`config.mk`:
```
export PLATFORM = ihp-sg13g2
export DESIGN_NAME = seq_detector_param
export DESIGN_NICKNAME = d
export VERILOG_FILES = /design/src/rtl/seqdet_pkg.sv /design/src/rtl/seqdet_shreg.sv /design/src/rtl/seq_detector_param.sv
export SDC_FILE = /design/constraint.sdc
export NUM_CORES = 1
export LEC_CHECK = 0
export BUFFER_PORTS_ARGS = -buffer_cell sg13g2_buf_4
export CAP_MARGIN = 20
export CORE_AREA = 18 18 81 84
export CTS_BUF_LIST = sg13g2_buf_2 sg13g2_buf_4 sg13g2_buf_8
export CTS_CLUSTER_SIZE = 7
export DETAILED_ROUTE_END_ITERATION = 8
export DIE_AREA = 0 0 99 102
export MAX_ROUTING_LAYER = Metal4
export PLACE_DENSITY = 0.75
export SLEW_MARGIN = 20
export SYNTH_ARGS = -nofsm -noshare
export SYNTH_HDL_FRONTEND = slang
export SYNTH_SLANG_ARGS = --single-unit
```
`constraint.sdc`:
```
create_clock -name clk -period 1.05 [get_ports clk]
set_input_delay 0.105 -clock clk [delete_from_list [all_inputs] [get_ports clk]]
set_output_delay 0.105 -clock clk [all_outputs]
set_load 0.05 [all_outputs]
```
`src/rtl/seqdet_pkg.sv`:
```
// Shared types and constants for the parametrised serial pattern detector.
// The optional per-bit compare mask is enabled with the SEQDET_MASK_EN macro.
package seqdet_pkg;

    typedef enum logic {
        FILL  = 1'b0,
        ARMED = 1'b1
    } fill_state_t;

    localparam int DEF_W = 3;
    localparam logic [DEF_W-1:0] DEF_PAT = 3'b110;
    localparam int DEF_CNT_W = 8;

    // Fill counter must be able to hold the value W itself.
    function automatic int fill_w(input int w);
        return $clog2(w + 1);
    endfunction

endpackage

```
`src/rtl/seqdet_shreg.sv`:
```
// W-bit serial history register: shifts in at bit 0 when enabled.
// Synchronous clear takes priority over the shift.
module seqdet_shreg #(
    parameter int W = 3
) (
    input  logic         clk,
    input  logic         rst,
    input  logic         en,
    input  logic         clr,
    input  logic         din,
    output logic [W-1:0] q
);

    logic [W-1:0] shift_reg;

    always_ff @(posedge clk) begin
        if (rst || clr) begin
            shift_reg <= '0;
        end else if (en) begin
            shift_reg <= {shift_reg[W-2:0], din};
        end
    end

    assign q = shift_reg;

endmodule

```
`src/rtl/seq_detector_param.sv`:
```
// Serial pattern detector with runtime pattern, overlap control and saturating
// match counter. Define SEQDET_MASK_EN to add a per-bit don't-care mask (cfg_mask).
module seq_detector_param
    import seqdet_pkg::*;
#(
    parameter int             W           = DEF_W,
    parameter logic [W-1:0]   DEF_PATTERN = DEF_PAT,
    parameter int             CNT_W       = DEF_CNT_W
) (
    input  logic             clk,
    input  logic             rst,
    input  logic             str_in,
    input  logic             in_valid,
    input  logic             cfg_load,
    input  logic [W-1:0]     cfg_pattern,
`ifdef SEQDET_MASK_EN
    input  logic [W-1:0]     cfg_mask,
`endif
    input  logic             cfg_overlap,
    input  logic             cnt_clr,
    output logic [W-1:0]     str_out,
    output logic             match,
    output logic [CNT_W-1:0] match_cnt,
    output logic             armed
);

    localparam int FW = fill_w(W);
    localparam logic [FW-1:0] FULL = FW'(W);

    logic [W-1:0]     hist;
    logic [W-1:0]     hist_next;
    logic [W-1:0]     pattern_reg;
    logic [W-1:0]     mask;
    logic [W-1:0]     miss;
    logic [FW-1:0]    fill_reg, fill_next, fill_inc;
    fill_state_t      state_reg, state_next;
    logic             match_reg, match_next;
    logic [CNT_W-1:0] cnt_reg, cnt_next;
    logic             accept;
    logic             hit;

    // A configuration load wins over data: the bit offered that cycle is dropped.
    assign accept    = in_valid && !cfg_load;
    assign hist_next = {hist[W-2:0], str_in};

    seqdet_shreg #(.W(W)) u_shreg (
        .clk (clk),
        .rst (rst),
        .en  (accept),
        .clr (cfg_load),
        .din (str_in),
        .q   (hist)
    );

`ifdef SEQDET_MASK_EN
    logic [W-1:0] mask_reg;

    always_ff @(posedge clk) begin
        if (rst) begin
            mask_reg <= '1;
        end else if (cfg_load) begin
            mask_reg <= cfg_mask;
        end
    end

    assign mask = mask_reg;
`else
    assign mask = '1;
`endif

    genvar gi;
    generate
        for (gi = 0; gi < W; gi++) begin : g_cmp
            assign miss[gi] = mask[gi] & (hist_next[gi] ^ pattern_reg[gi]);
        end
    endgenerate

    always_comb begin
        fill_inc   = (fill_reg == FULL) ? FULL : fill_reg + 1'b1;
        hit        = accept && (fill_inc == FULL) && (miss == '0);
        fill_next  = fill_reg;
        match_next = 1'b0;
        cnt_next   = cnt_reg;

        if (cfg_load) begin
            fill_next = '0;
        end else if (accept) begin
            match_next = hit;
            // Non-overlap mode demands W fresh bits after every match.
            fill_next  = (hit && !cfg_overlap) ? '0 : fill_inc;
        end

        state_next = (fill_next == FULL) ? ARMED : FILL;

        if (cnt_clr) begin
            cnt_next = '0;
        end else if (hit && (cnt_reg != {CNT_W{1'b1}})) begin
            cnt_next = cnt_reg + 1'b1;
        end
    end

    always_ff @(posedge clk) begin
        if (rst) begin
            state_reg   <= FILL;
            fill_reg    <= '0;
            match_reg   <= 1'b0;
            cnt_reg     <= '0;
            pattern_reg <= DEF_PATTERN;
        end else begin
            state_reg <= state_next;
            fill_reg  <= fill_next;
            match_reg <= match_next;
            cnt_reg   <= cnt_next;
            if (cfg_load) begin
                pattern_reg <= cfg_pattern;
            end
        end
    end

    assign str_out   = hist;
    assign match     = match_reg;
    assign match_cnt = cnt_reg;
    assign armed     = (state_reg == ARMED);

endmodule

```
==> impl_metrics.yaml, run 1 <==
setup_path:
  cp_top_family: "simple AND/OR/NAND/NOR gates"
  r2r_cells: 5
  cp.required_ns: 1.12
  slowest_stage: "dfrbpq_2"
  path_class: "reg -> reg"
  worstSetupEndpointType: "flop"
  r2r-end: "match_cnt[1]"
  path_cells: "xor2_1, nor4_2, buf_2, and3_1, mux2_1"
  crit-reg2reg-launch: "pattern_reg[1]"
  r2r_slack_ns: 0.004
  slowest_delay_ns: 0.21
  critPathMaxFanout: 8
  cp_data_arrival_time_ns: 1.12
  critPathBufInv: 1
  cp-start-kind: "flop"
  cp.depth: 5
layout:
  largest_register_ffs: 8
  utilization_pct: 56.7
  regArea_sq_um: 889
  fillers: 235
  layout-drive-gt1-share_pct: 23.5
  multi_input_area_sq_um: 689
  antennaDiodeCount: 0
  nets: 162
  final_area_sq_um: 2270
  area_growth_pct: 38.8
floorplanning:
  tap-cell-count: 0
  die_h_um: 102
  core_sq_um: 4010
  ioPinCount: 23
  dieArea_sq_um: 10100
  row_count: 17
  initial_utilization_pct: 40.8
  die_w_um: 99
clocking:
  clk_latency_ns: 0.19
  cts_htree_levels: 2
  numCtsBuffers: 5
  ctsHoldBuffers: 0
  path_clk_slew_ns: 0.06
  cts_root_buffer: "buf_2"
  cts_sinks: 18
  cts_max_path_buffers: 2
  cts_tree: "done"
drt:
  wl_mm: 3.14
  postRouteAntennaNets: 0
  wl_per_cell_um: 20.5
  vias: 811
  viasPerCell: 5.30
  dr.pass1.iters: 4
  drc: 0
  drtIter0Drc: 35
timing:
  whs_ns: 0.0469
  slew_viol_final: 0
  timing.final.ws_setup_ns: 0.00378
  worst_pin_slew_ns: 0.173
  period_needed_ns: 1.05
  max_slew_margin_pct: 93.1
  setup_viol: 0
  max_freq_mhz: 956
  fin_crit_sh_pct: 99.6
  final.setup_skew_ns: 0.00846
  finalHoldViolCount: 0
  grt_setup_unrepaired: "yes"
  drv_fanout: 0
grt:
  grt_util_all_layers_pct: 6.80
  overflow: 0
  grt_pass1_vias: 846
  grt_first_pass_wirelength_mm: 5.36
  antenna_found_initial: 0
  grt_start_max_net_pins: 9
worst_hold_path:
  min_to: "pattern_reg[0]"
  hold_path_class: "in -> reg"
  hold_depth: 2
  hold_start: "rst"
placement:
  dp_hpwl_mm: 2.50
  placed_area_sq_um: 2140
  dp_worst_setup_slack_ns: -0.0167
  io_buffers: 22
  gp_congestion: 0.607
job:
  maxCapViolCount: 0
yosys:
  synthCells: 89
  yosysSeqAreaShare_pct: 53.9
  yosys_register_bits: 18
  synth_area_sq_um: 1640
  postSynthAreaPerCell_sq_um: 18.4
  synth.distinct_cells: 24
  yosysWarnings: 1
power:
  power-per-cell-area_nw_per_um2: 561
  leakagePower_nw: 119
  ir_drop_uv: 2860
  fin_total_pwr_mw: 1.27
run_status:
  status: "complete, no violations"
[how the worst max path moves through the flow]
stage	start	endpoint
after floorplan	u_shreg.q[1]	match_cnt[3]
after global placement	fill_reg[1]	match_cnt[1]
after detailed placement	fill_reg[1]	match_cnt[3]
after CTS	pattern_reg[1]	match_cnt[3]
after global routing	pattern_reg[1]	match_cnt[3]
final	pattern_reg[1]	match_cnt[1]
[layout by cell type, fill, tap and decap left out, types with 5 or more instances in the layout]
master / Yosys / final
buf_4: 0 / 22
tiehi: 1 / 18
buf_1: 1 / 18
dfrbpq_1: 18 / 14
nor2_1: 10 / 10
inv_1: 7 / 9
mux2_1: 7 / 7
buf_2: 0 / 7
nand2_1: 5 / 5
[report_power, final]
group	total, mW	switching (mW)	internal, mW
registers	0.932	0.00441	0.928
logic	0.0739	0.0358	0.0381
clock network	0.268	0.150	0.118
[cells by family (layout without fill, tap and decap cells)]
kind of cell              count (synthesis)  count (layout)  synth area share [%]
muxes                                     7               7                  7.76
and+or+nand+nor                          42              42                  24.7
buffers and inverters                     9              56                  4.21
other                                     1              18                 0.443
xor gates and xnor gates                  3               3                  2.66
DFF                                      18              18                  53.9
AOI/OAI and AO/OA                         9               9                  6.32
[area by class of cell]
class / count / share of cell area, %
clock buffers: 6 / 2.40
repair buffers: 41 / 20.2
inverters: 7 / 1.68
flip-flops and latches: 18 / 39.1
tie cells: 18 / 5.75
multi-input cells: 61 / 30.4
clock inverters: 2 / 0.479
[repair_timing]
| action | CTS | global route |
|---|---|---|
| pin swaps | 6 | 9 |
| gates resized for setup | 2 | 1 |
| endpoints found under the setup margin | 5 | 11 |
| hold endpoints to repair | 0 | 0 |
| setup buffers | 4 | 4 |
[per-layer routing]
metal   routed length [um]  share of wire (%)  up-vias  global-route usage (%)
Metal1                   -                  -      437                       -
Metal2                1720                 55      342                    13.0
Metal3                1290                 41       32                    7.28
Metal4                 131                4.2        0                       0
Metal5                   0                  0        -                       -
[per-stage QoR]
stage | std cells | setup TNS, ns
floorplan | 106 | -0.0732
global placement | 138 | 0
detailed placement | 138 | -0.0167
CTS | 150 | -0.0212
global route | 153 | -0.718
finish | 153 | 0
[Yosys cell counts]
library cell  instances  area share, %
dfrbpq_1             18             54
nor2_1               10            4.4
inv_1                 7            2.3
mux2_1                7            7.8
nand2_1               5            2.2
a21oi_1               4            2.2
a221oi_1              4            3.5
and2_1                4            2.2
nor3_1                4            2.2
nand3_1               3            1.7
nand4_1               3            2.0
or2_1                 3            1.7
xor2_1                3            2.7
and3_1                2            1.6
and4_1                2            1.8
nor4_1                2            1.3
buf_1                 1           0.44
buf_8                 1            1.4
nand2b_1              1           0.55
nand3b_1              1           0.78
nor4_2                1            1.3
o21ai_1               1           0.55
or4_2                 1            1.0
tiehi                 1           0.44
(Power assumes the default switching activity.)
==> inputs of run 2 (changes only) <==
ABC_AREA = 1   (was unset)
MAX_ROUTING_LAYER = unset   (was Metal4)
PLACE_DENSITY = 0.76   (was 0.75)
==> impl_metrics.yaml, run 2 <==
placement:
  placed_area_sq_um: 2140
  dp_hpwl_mm: 2.39
  io_buffers: 22
  dp_worst_setup_slack_ns: 0.0504
  gp_congestion: 0.495
  dp.cells: 153
timing:
  grt_setup_unrepaired: "yes"
  timing.final.ws_setup_ns: 0.0548
  worst_pin_slew_ns: 0.160
  slew_viol_final: 0
  finalHoldViolCount: 0
  max_freq_mhz: 1000
  fin_crit_sh_pct: 94.8
  period_needed_ns: 0.995
  setup_viol: 0
  drv_fanout: 0
  final.setup_skew_ns: 0.0134
  max_slew_margin_pct: 93.6
worst_hold_path:
  hold_path_class: "in -> reg"
clocking:
  cts_root_buffer: "buf_2"
  clk_latency_ns: 0.20
  cts_sinks: 18
  cts_htree_levels: 2
  path_clk_slew_ns: 0.07
  cts_tree: "done"
  numCtsBuffers: 5
  cts_max_path_buffers: 2
drt:
  vias: 860
  drtIter0Drc: 68
  viasPerCell: 4.91
  wl_per_cell_um: 18.1
  postRouteAntennaNets: 0
  dr.pass1.iters: 4
  wl_mm: 3.17
  drc: 0
layout:
  nets: 184
  final_cell_mix: "buf_4 (22), inv_1 (18), tiehi (18)"
  final_area_sq_um: 2330
  area_growth_pct: 40.4
  layout-drive-gt1-share_pct: 25.1
  antennaDiodeCount: 0
  regArea_sq_um: 891
  largest_register_ffs: 8
  fillers: 226
  final_common_cell: "buf_4"
  fin_cells: 175
  multi_input_area_sq_um: 693
grt:
  grt_pass1_vias: 826
  grt_util_all_layers_pct: 4.67
  grt_start_max_net_pins: 8
  antenna_found_initial: 0
  grt_first_pass_wirelength_mm: 4.92
  overflow: 0
setup_path:
  r2r_cells: 7
  worstSetupEndpointType: "flop"
  cp_data_arrival_time_ns: 1.07
  cp-start-kind: "flop"
  critPathCapture: "match_cnt[4]"
  r2r_slack_ns: 0.05
  crit-reg2reg-launch: "match_cnt[0]"
  cp.required_ns: 1.12
  crit_start: "match_cnt[0]"
  r2r-end: "match_cnt[4]"
  critPathMaxFanout: 7
  path_class: "reg -> reg"
floorplanning:
  row_count: 17
  die_h_um: 102
  tap-cell-count: 0
  dieArea_sq_um: 10100
  initial_utilization_pct: 41.4
  ioPinCount: 23
  die_w_um: 99
  core_sq_um: 4010
yosys:
  synth.largest_area_cell: "dfrbpq_1"
  yosysWarnings: 1
  yosys-top-cells-count: "dfrbpq_1 (18), inv_1 (16), a21oi_1 (14), nand2_1 (13), nor2_1 (12)"
  synthTopCellsByArea: "dfrbpq_1 (53%), a21oi_1 (7.7%), nand2_1 (5.7%)"
  postSynthAreaPerCell_sq_um: 15.1
  yosys_register_bits: 18
  yosysTopAreaCellShare_pct: 53.2
  synth_flop_cell: "dfrbpq_1"
  yosysMostFrequentCell: "dfrbpq_1"
  synthCells: 110
  synth.distinct_cells: 18
  synth_area_sq_um: 1660
  yosysSeqAreaShare_pct: 53.2
job:
  maxCapViolCount: 0
power:
  p_sw_share_pct: 16.0
  combPwrFrac_pct: 6.2
  leakagePower_nw: 116
  p_sw_mw: 0.207
  p_seq_share_pct: 72.5
  ir_drop_uv: 2970
  clkPwrFrac_pct: 21.2
  internal_power_mw: 1.09
  power-per-cell-area_nw_per_um2: 556
run_status:
  status: "complete, no violations"
## run 2: cell types whose count changed after synthesis, sizes merged, moves of 6 or more
cell,change
o21ai,+6
nand2,+11
inv,+9
mux2,-7
a21oi,+10
## run 2: what timing repair did
item                                    CTS  global route
hold buffers                              0             0
setup buffers                             0            14
resized for setup                         0             6
endpoints found under the setup margin    0             8
## run 2: layout make-up
cell class / count / area share (%)
Clock buffer: 6 / 2.34
Tie cell: 18 / 5.61
Sequential cell: 18 / 38.3
Multi-Input combinational cell: 74 / 29.8
Clock inverter: 2 / 0.468
Timing Repair Buffer: 41 / 19.8
Inverter: 16 / 3.74
## run 2: kinds of logic (layout without fill, tap and decap cells)
family                 Yosys count  in the layout  share of synthesized area (%)
other                            1             18                          0.438
buffers and inverters           17             65                           5.80
XOR/XNOR                         6              6                           5.25
flip-flops                      18             18                           53.2
AND/OR/NAND/NOR                 47             47                           23.9
AO/OA/AOI/OAI                   21             21                           11.5
## run 2: power groups by stage
stage          Combinational, mW  Sequential (mW)  Clock [mW]
2_1_floorplan             0.0340            0.961           0
3_3_place_gp              0.0774            0.954           0
3_5_place_dp              0.0784            0.955           0
4_1_cts                   0.0792            0.939       0.285
5_1_grt                   0.0896            0.938       0.318
6_report                  0.0808            0.939       0.275
## run 2: worst max-delay path, cell delays in order (launching register included)
cell and delay [ns]:
dfrbpq_2 0.21, nand2_2 0.08, nor3_2 0.15, nand4_1 0.11, buf_2 0.13, buf_1 0.08
nand3_1 0.05, a21oi_1 0.06
## run 2: how the worst min path moves through the flow
stage,startpoint,endpoint,slack (ns),cells after the start
after floorplan,rst,fill_reg[1],0.16,1
after global placement,rst,fill_reg[1],0.27,2
after detailed placement,rst,pattern_reg[0],0.28,2
after CTS,rst,pattern_reg[0],0.06,2
after global routing,rst,pattern_reg[0],0.04,2
final,rst,pattern_reg[0],0.06,2
## run 2: stage by stage
| step | hold WS [ns] | power [mW] | util [%] | TNS (ns) |
|---|---|---|---|---|
| after floorplan | 0.161 | 0.995 | - | -0.137 |
| after global placement | 0.275 | 1.03 | 53.3 | 0 |
| after detailed placement | 0.279 | 1.03 | 53.3 | 0 |
| after CTS | 0.0577 | 1.30 | 55.0 | 0 |
| after global routing | 0.0399 | 1.35 | 58.1 | -0.251 |
| final | 0.0641 | 1.29 | 58.1 | 0 |
## run 2: routing by layer
metal,GRT usage (%),routed length [um],up-vias
Metal1,-,-,473
Metal2,12.8,1750,367
Metal3,6.50,1280,20
Metal5,0,0,-
Metal4,0,139,0
==> inputs of run 3 (changes only) <==
PLACE_DENSITY = 0.73   (was 0.76)
clock period = 0.93 ns   (was 1.05 ns; I/O delays follow)
==> impl_metrics.yaml, run 3 (synthesis gave the netlist of run 2 again) <==
run_status:
  status: "complete, but fails checks"
  violations: "negative setup slack"
power:
  p_sw_mw: 0.240
  p_seq_share_pct: 71.9
  leakagePower_nw: 112
  combPwrFrac_pct: 6.7
  internal_power_mw: 1.23
  ir_drop_uv: 5570
  fin_total_pwr_mw: 1.47
  p_sw_share_pct: 16.3
  power-per-cell-area_nw_per_um2: 613
  clkPwrFrac_pct: 21.4
layout:
  area_growth_pct: 45.0
  largest_register_ffs: 8
  nets: 187
  antennaDiodeCount: 0
  final_cell_mix: "buf_4 (23), tiehi (18), buf_1 (17)"
  final_area_sq_um: 2400
  fillers: 220
  layout-drive-gt1-share_pct: 31.5
  fin_cells: 178
  final_common_cell: "buf_4"
grt:
  overflow: 0
  grt_start_max_net_pins: 8
  grt_util_all_layers_pct: 4.97
  grt_first_pass_wirelength_mm: 5.29
  antenna_found_initial: 0
  grt_pass1_vias: 861
timing:
  worst_pin_slew_ns: 0.139
  slew_viol_final: 0
  final.setup_skew_ns: 0.00610
  period_needed_ns: 0.937
  max_freq_mhz: 1070
  max_slew_margin_pct: 94.5
  drv_fanout: 0
  grt_setup_unrepaired: "yes"
  whs_ns: 0.0557
  timing.final.ws_setup_ns: -0.00696
  setup_viol: 2
  fin_crit_sh_pct: 101
  finalHoldViolCount: 0
floorplanning:
  ioPinCount: 23
  row_count: 17
  initial_utilization_pct: 41.4
  die_h_um: 102
  dieArea_sq_um: 10100
  tap-cell-count: 0
  core_sq_um: 4010
  die_w_um: 99
clocking:
  path_clk_slew_ns: 0.06
  clk_latency_ns: 0.20
  ctsHoldBuffers: 0
  cts_htree_levels: 2
  numCtsBuffers: 5
  cts_sinks: 18
  cts_tree: "done"
  cts_max_path_buffers: 2
  cts_root_buffer: "buf_2"
setup_path:
  path_cells: "nand2_2, buf_1, nor2_1, xnor2_1, nand3_1, a21oi_1"
  cp-start-kind: "flop"
  cp_data_arrival_time_ns: 1.01
  critPathMaxFanout: 3
  cp.required_ns: 1.00
  worstSetupEndpointType: "flop"
  cp_top_family: "simple AND/OR/NAND/NOR gates"
  slowest_stage: "dfrbpq_2"
  path_class: "reg -> reg"
  slowest_delay_ns: 0.21
  critPathBufInv: 1
placement:
  io_buffers: 22
  dp.cells: 160
  placed_area_sq_um: 2200
  gp_congestion: 0.478
  dp_hpwl_mm: 2.55
  dp_worst_setup_slack_ns: -0.000695
drt:
  wl_mm: 3.47
  postRouteAntennaNets: 0
  vias: 917
  wl_per_cell_um: 19.5
  viasPerCell: 5.15
  drc: 0
  drtIter0Drc: 76
  dr.pass1.iters: 4
job:
  maxCapViolCount: 0
worst_hold_path:
  hold_path_class: "in -> reg"
## run 3: worst paths after layout
path / slack [ns] / cells past startpoint / to / start
setup / recovery: -0.007 / 6 / match_cnt[3] / match_cnt[1]
hold / removal: 0.06 / 2 / fill_reg[1] / rst
setup reg to reg: -0.007 / 6 / match_cnt[3] / match_cnt[1]
hold reg to reg: 0.31 / 2 / pattern_reg[1] / pattern_reg[1]
## run 3: per-layer routing
metal | GRT usage [%] | routed length, um | vias to the layer above
Metal5 | 0 | 9 | -
Metal4 | 0 | 269 | 3
Metal3 | 7.77 | 1430 | 38
Metal2 | 12.6 | 1760 | 395
Metal1 | - | - | 481
## run 3: timing repair
item                       in CTS  in global routing
pin swaps                       2                  3
setup buffers                   4                  6
gates resized for setup         2                 13
setup endpoints to repair       5                 11
## run 3: worst register-to-register path, stage delays in order (launching register included)
cell,delay (ns)
dfrbpq_2,0.21
nand2_2,0.07
buf_1,0.10
nor2_1,0.11
xnor2_1,0.12
nand3_1,0.12
a21oi_1,0.09
## run 3: power groups by stage
stage	clock network, mW	logic [mW]	registers, mW
after global routing	0.362	0.108	1.06
after global placement	0	0.0885	1.08
final	0.315	0.0984	1.06
after CTS	0.324	0.0916	1.06
after detailed placement	0	0.0901	1.08
after floorplan	0	0.0386	1.09
## run 3: layout make-up
cell class	count	area [sq um]	area share, %
multi-input cells	74	715	29.7
tie cells	18	131	5.43
clock buffers	6	54.4	2.26
clock inverters	2	10.9	0.453
repair buffers	44	508	21.1
inverters	16	90.7	3.77
flip-flops and latches	18	894	37.2
## run 3: stage by stage
step | util [%] | TNS (ns)
6_report | 60.0 | -0.00819
5_1_grt | 60.0 | -0.652
4_1_cts | 57.5 | 0
3_5_place_dp | 54.9 | -0.000695
3_3_place_gp | 54.9 | 0
2_1_floorplan | - | -0.740
